$ cat config.mk
export PLATFORM = ihp-sg13g2
export DESIGN_NAME = pipo_writer
export DESIGN_NICKNAME = d
export VERILOG_FILES = /design/src/rtl/pipo_writer_pkg.sv /design/src/rtl/pipo_writer_timer.sv /design/src/rtl/pipo_writer.sv
export SDC_FILE = /design/constraint.sdc
export NUM_CORES = 1
export LEC_CHECK = 0
export ABC_AREA = 1
export BUFFER_PORTS_ARGS = -buffer_cell sg13g2_buf_2
export CAP_MARGIN = 25
export CORE_AREA = 18 18 84 87
export CTS_BUF_LIST = sg13g2_buf_4
export DETAILED_ROUTE_END_ITERATION = 7
export DIE_AREA = 0 0 102 105
export GPL_TIMING_DRIVEN = 1
export PLACE_DENSITY = 0.7
export SYNTH_ARGS = -nofsm -noshare
export SYNTH_HDL_FRONTEND = slang
export SYNTH_HIERARCHICAL = 1
export SYNTH_SLANG_ARGS = --single-unit
$ cat constraint.sdc
create_clock -name clk -period 1.7 [get_ports clk]
set_input_delay 0.34 -clock clk [delete_from_list [all_inputs] [get_ports clk]]
set_output_delay 0.34 -clock clk [all_outputs]
set_load 0.1 [all_outputs]
$ cat src/rtl/pipo_writer_pkg.sv
// Shared types and defaults for the pipo write-side controller.
// State encodings match the ones used by the pipo latch benches.
package pipo_writer_pkg;

  typedef enum logic [1:0] {
    ST_IDLE   = 2'd0,
    ST_SETUP  = 2'd1,
    ST_STROBE = 2'd2,
    ST_HOLD   = 2'd3
  } state_t;

  localparam int unsigned DEF_WIDTH = 8;
  localparam int unsigned DEF_SETUP = 1;
  localparam int unsigned DEF_PULSE = 1;
  localparam int unsigned DEF_HOLD  = 1;

  function automatic int unsigned max3(input int unsigned a,
                                       input int unsigned b,
                                       input int unsigned c);
    int unsigned m;
    m = (a > b) ? a : b;
    return (m > c) ? m : c;
  endfunction

  // Phase counter width; it only ever holds (count-1) of the longest phase.
  function automatic int unsigned cnt_width(input int unsigned s,
                                            input int unsigned p,
                                            input int unsigned h);
    return $clog2(max3(s, p, h) + 1);
  endfunction

endpackage

$ cat src/rtl/pipo_writer_timer.sv
// Loadable down-counter shared by all timed phases of the write FSM.
module pipo_writer_timer #(
  parameter int unsigned CW = 1
) (
  input  logic          clk,
  input  logic          rst,
  input  logic          load,
  input  logic [CW-1:0] value,
  output logic          zero
);

  logic [CW-1:0] cnt;

  always_ff @(posedge clk) begin
    if (rst) begin
      cnt <= '0;
    end else if (load) begin
      cnt <= value;
    end else if (cnt != '0) begin
      cnt <= cnt - CW'(1);
    end
  end

  assign zero = (cnt == '0);

endmodule

$ cat src/rtl/pipo_writer.sv
// Write-side controller for the pipo latch: handshake in, timed data/le out.
// Optional PIPO_WRITER_SKIP_EN suppresses strobes that would rewrite the last word.
module pipo_writer
  import pipo_writer_pkg::*;
#(
  parameter int unsigned WIDTH = DEF_WIDTH,
  parameter int unsigned SETUP = DEF_SETUP,
  parameter int unsigned PULSE = DEF_PULSE,
  parameter int unsigned HOLD  = DEF_HOLD
) (
  input  logic             clk,
  input  logic             rst,
  input  logic             in_valid,
  output logic             in_ready,
  input  logic [WIDTH-1:0] in,
  input  logic             oe_en,
  output logic [WIDTH-1:0] data,
  output logic             le,
  output logic             oe_n,
  output logic             busy,
  output logic [WIDTH-1:0] last
);

  localparam int unsigned CW = cnt_width(SETUP, PULSE, HOLD);

  state_t        state, state_next;
  logic          load_c;
  logic [CW-1:0] load_val_c;
  logic          tmr_zero;
  logic          skip_c;
  logic          capture_c;
  logic          strobe_done_c;

`ifdef PIPO_WRITER_SKIP_EN
  logic last_vld;
  assign skip_c = last_vld && (in == last);
`else
  assign skip_c = 1'b0;
`endif

  pipo_writer_timer #(.CW(CW)) u_timer (
    .clk  (clk),
    .rst  (rst),
    .load (load_c),
    .value(load_val_c),
    .zero (tmr_zero)
  );

  always_ff @(posedge clk) begin
    if (rst) state <= ST_IDLE;
    else     state <= state_next;
  end

  // Next state; the timer is reloaded with (count-1) on every phase entry.
  always_comb begin
    state_next = state;
    load_c     = 1'b0;
    load_val_c = '0;
    unique case (state)
      ST_IDLE: begin
        if (in_valid && in_ready && !skip_c) begin
          state_next = ST_SETUP;
          load_c     = 1'b1;
          load_val_c = CW'(SETUP - 1);
        end
      end
      ST_SETUP: begin
        if (tmr_zero) begin
          state_next = ST_STROBE;
          load_c     = 1'b1;
          load_val_c = CW'(PULSE - 1);
        end
      end
      ST_STROBE: begin
        if (tmr_zero) begin
          state_next = ST_HOLD;
          load_c     = 1'b1;
          load_val_c = CW'(HOLD - 1);
        end
      end
      ST_HOLD: begin
        if (tmr_zero) state_next = ST_IDLE;
      end
      default: state_next = ST_IDLE;
    endcase
  end

  assign capture_c     = (state == ST_IDLE) && (state_next == ST_SETUP);
  assign strobe_done_c = (state == ST_STROBE) && tmr_zero;

  // Registered outputs, derived from the state being entered.
  always_ff @(posedge clk) begin
    if (rst) begin
      data     <= '0;
      le       <= 1'b0;
      oe_n     <= 1'b1;
      in_ready <= 1'b0;
      busy     <= 1'b0;
      last     <= '0;
    end else begin
      if (capture_c) data <= in;
      le       <= (state_next == ST_STROBE);
      oe_n     <= ~oe_en;
      in_ready <= (state_next == ST_IDLE);
      busy     <= (state_next != ST_IDLE);
      if (strobe_done_c) last <= data;
    end
  end

`ifdef PIPO_WRITER_SKIP_EN
  always_ff @(posedge clk) begin
    if (rst)                last_vld <= 1'b0;
    else if (strobe_done_c) last_vld <= 1'b1;
  end
`endif

endmodule

---- Yosys cells after proc, flatten, opt, wreduce, memory -nomap -nowiden ----
Cells that the tools add are included.
word-level totals
  output and inout bits ................... 20
  bits of input ports ..................... 12
  word-level logic and storage cells ...... 32
  bits in registers ....................... 23
operators by class
  reduce and logical (&&, ||, !) cells .... 8
  $add $sub $neg .......................... 1
  bitwise gates (word level) .............. 2
  muxes and demuxes ....................... 8
  eq/ne operators ......................... 5
operator list
  cell                                                                    count
  2-bit two-way mux                                                       4
  2-bit one-hot mux with 4 select lines                                   1
  2-bit equality test (second input constant)                             3
  2-bit by 1-bit equality test with 1-bit output (second input constant)  2
  2-bit logical NOT                                                       2
  1-bit logical AND                                                       3
  3-bit OR reduction                                                      1
  1-bit two-way mux                                                       2
  1-bit NOT                                                               2
  1-bit one-hot mux with 2 select lines                                   1
  2-bit nonzero test                                                      1
  2-bit OR reduction                                                      1
  1-bit subtractor (second input constant)                                1

---- Logic depth before layout (Yosys ltp) ----
  word-level depth ........................ 5
  depth in mapped cells ................... 7
  mapped depth without buffers ............ 6

---- By module ----
Netlist, hierarchy kept.
by module, submodules not included
  module             cells each  seq. area each (µm²)  instances  area an instance (µm²)
  pipo_writer        99          1077.8                1          1727.3
  pipo_writer_timer  6           49.0                  1          88.9

---- Least setup slack after synthesis ----
Ideal clock, no wire load.
  path type ............................... register to register
  from .................................... register in_ready
  to ...................................... register data[0]
  path buffers ............................ 1
  setup time .............................. 131 ps
  arrival time ............................ 892 ps
  stages on the path, launching flop included .. 8
  data required time ...................... 1569 ps
  period minus slack after synthesis ...... 1024 ps
  slack ................................... 676 ps
  cells stage by stage .................... dfrbpq_1 > nand2_1 > inv_1 > nand2_2 > buf_4 > inv_4 > nor2_1 > nor3_1
on the way
  cells in the longest elaborated chain, start to end .. 5
ends and longest elaborated chain
  item                                            RTL line            RTL
  start: declaration                              pipo_writer.sv:14   output logic in_ready,
  start signal: assignment                        pipo_writer.sv:104  in_ready <= (state_next == ST_IDLE);
  1-bit logical AND                               pipo_writer.sv:61   if (in_valid && in_ready && !skip_c) begin
  2-bit two-way mux                               pipo_writer.sv:61
  2-bit one-hot mux with 4 select lines           pipo_writer.sv:59   unique case (state)
  2-bit by 1-bit equality test with 1-bit output  pipo_writer.sv:88   assign capture_c = (state == ST_IDLE) && (state_next == ST_SETUP);
  1-bit logical AND                               pipo_writer.sv:88
  end signal: assignment                          pipo_writer.sv:101  if (capture_c) data <= in;
  end: declaration                                pipo_writer.sv:17   output logic [WIDTH-1:0] data,
Every way passes these cells.
A chain may end at the register's enable or synchronous reset.

---- Worst setup path in the final report ----
  from .................................... register data[1]
  to ...................................... output port data[1]
No word-level cell between the ends.

==> results_dict.tcl <==
set metrics [dict create \
    grt_max_degree 9 \
    hp-class "in -> reg" \
    metal2Wirelength_mm 1.665 \
    path_buf_inv 1 \
    start_util_pct 40.59 \
    whs_ns 0.2848 \
    die-area_mm2 0.01071 \
    ant_nets 0 \
    rows 18 \
    vdd_drop_max_mv 4.398 \
    drt_pass1_iterations 4 \
    max_freq_mhz 1026 \
    rsz0062_at_grt "no" \
    ys_ff_latch 23 \
    grt_usage_pct 4.237 \
    relSlewSlack_pct 91.09 \
    drt_iter0_drc 15 \
    syn_area_mm2 0.001816 \
    worstSetupEndpointType "primary output" \
    cts.sinks 23 \
    crit_type "reg -> out" \
    dpl.hpwl_mm 2.501 \
    io_buffers 31 \
    slew_viol_final 0 \
    wl_metal3_mm 1.239 \
    outcome "completed" \
    routabilityCongestion 0.4950 \
    die_h_um 105 \
    crit_fanout 3 \
    ioPinCount 32 \
    fin_tns_setup_ns 0 \
    worstPathCellList "buf_2" \
    n_antenna_cell 0 \
    drv_cap 0 \
    clock-root-buffer "buf_4" \
    grt_pass1_vias 818 \
    drv_fanout 0 \
    clock_skew_ns 0.004689 \
    slowest_stage "buf_2" \
    wl_per_cell_um 18.07 \
    cp.arrival_ns 0.63 \
    synth.avg_cell_area_um2 17.30 \
    area_growth_pct 25.97 \
    cts_setup_buffers 0 \
    period_needed_ns 0.9747 \
    grt.overflow.total 0 \
    cts_tree "built" \
    cts_resized 0 \
    critPathRequiredTime_ns 1.36 \
    power_density_mw_per_mm2 840.6 \
    cts_made_buffers 5 \
    htree_num_levels 2 \
    netlist_instances 105 \
    wl_metal4_um 41 \
    finalWirelength_mm 2.946 \
    startpoint_type "flop" \
    taps 0 \
    yosys_warnings 4 \
    cts.path.max_buffers 2 \
    dpl_cell_area_mm2 0.002210 \
    yosysSeqAreaShare_pct 62.04 \
    ctsHoldBuffers 0 \
    grt_antenna_before_repair 0 \
    core_mm2 0.004474 \
    num_vias 754 \
    ys_types 20 \
    grt_pass1_wl_mm 4.687 \
    min_period_over_period_pct 57.33 \
    max_stage_delay_ns 0.23 \
    insertion_delay_ns 0.19 \
    drc 0 \
    timing_hold_violations_final 0 \
    utilization_pct 51.14 \
    fin_nets 176 \
    crit_family "buffers and inverters" \
    design_area_mm2 0.002288 \
    drive_gt1_share_pct 25.15 \
    clkTransAtPathRegs_ns 0.04 \
    viasPerCell 4.626 \
    die_width_um 102 \
    finalSetupViolCount 0 \
    power.leakage_nw 140.9 \
    tightest_slew_ns 0.2234 \
]
[per-layer routing]
layer	part of all wire, %	vias to the layer above	global-route usage, %
Metal5	0	-	0
Metal4	1.4	0	0
Metal3	42	10	6.613
Metal2	57	305	11.00
Metal1	-	439	-
[cell families (layout without fill, tap and decap cells)]
logic type | after synthesis | count (layout) | synth area share, %
simple gates | 41 | 41 | 18.48
flops | 23 | 23 | 62.04
buf+inv | 21 | 58 | 9.491
compound gates | 16 | 16 | 7.992
other cells | 3 | 24 | 1.199
xor+xnor | 1 | 1 | 0.7992
[state kept, by name, indices dropped and copies added, names as in the netlist]
register	count
state	2
busy	1
u_timer/cnt	1
oe_n	1
data	8
last	8
le	1
in_ready	1
[power breakdown]
group	switching [W]	internal (W)
sequential	0.0000510	0.000928
clock	0.000110	0.000110
combinational	0.000575	0.000148
[layout by cell type (no fill, tap or decap)]
master,synthesis,final
buf_2,1,31
dfrbpq_1,23,23
tiehi,2,23
nor2_1,18,18
inv_1,13,14
nor3_1,9,9
o21ai_1,8,8
a21oi_1,8,8
nand2_1,7,7
buf_4,3,5
buf_1,0,5
nand3_1,3,3
inv_2,2,2
nand2_2,1,1
nand3b_1,1,1
inv_4,1,1
xnor2_1,1,1
nand2b_1,1,1
tielo,1,1
nor2b_2,1,1
[synth_stat cells]
library cell / instances / area share [%]
dfrbpq_1: 23 / 62
nor2_1: 18 / 7.2
inv_1: 13 / 3.9
nor3_1: 9 / 4.5
a21oi_1: 8 / 4.0
o21ai_1: 8 / 4.0
nand2_1: 7 / 2.8
buf_4: 3 / 2.4
nand3_1: 3 / 1.5
inv_2: 2 / 0.80
tiehi: 2 / 0.80
buf_2: 1 / 0.50
buf_8: 1 / 1.3
inv_4: 1 / 0.60
nand2_2: 1 / 0.60
nand2b_1: 1 / 0.50
nand3b_1: 1 / 0.70
nor2b_2: 1 / 0.70
tielo: 1 / 0.40
xnor2_1: 1 / 0.80
[cell type report]
| class | instances | area [um2] |
|---|---|---|
| tie cells | 24 | 174.2 |
| repair buffers | 36 | 317.5 |
| clock inverters | 1 | 5.443 |
| flip-flops and latches | 23 | 1127 |
| inverters | 16 | 96.16 |
| multi-input cells | 58 | 495.3 |
| fillers | 293 | 2186 |
| clock buffers | 5 | 72.58 |
[path summary, 6_finish.rpt]
path,slack (ns),cells after the start,from,endpoint
max reg2reg,0.79,5,u_timer/cnt,last[0]
min reg2reg,0.29,2,last[3],last[3]
max,0.73,1,data[1],data[1]
min,0.28,2,oe_en,oe_n
[stage by stage]
| step | cells | setup WS, ns | total power (W) |
|---|---|---|---|
| 2_1_floorplan | 126 | 0.6765 | 0.001595 |
| 3_3_place_gp | 157 | 0.6742 | 0.001713 |
| 3_5_place_dp | 157 | 0.6228 | 0.001724 |
| 4_1_cts | 163 | 0.7083 | 0.001944 |
| 5_1_grt | 163 | 0.6574 | 0.002014 |
| 6_report | 163 | 0.7253 | 0.001923 |
(Power assumes the default switching activity.)
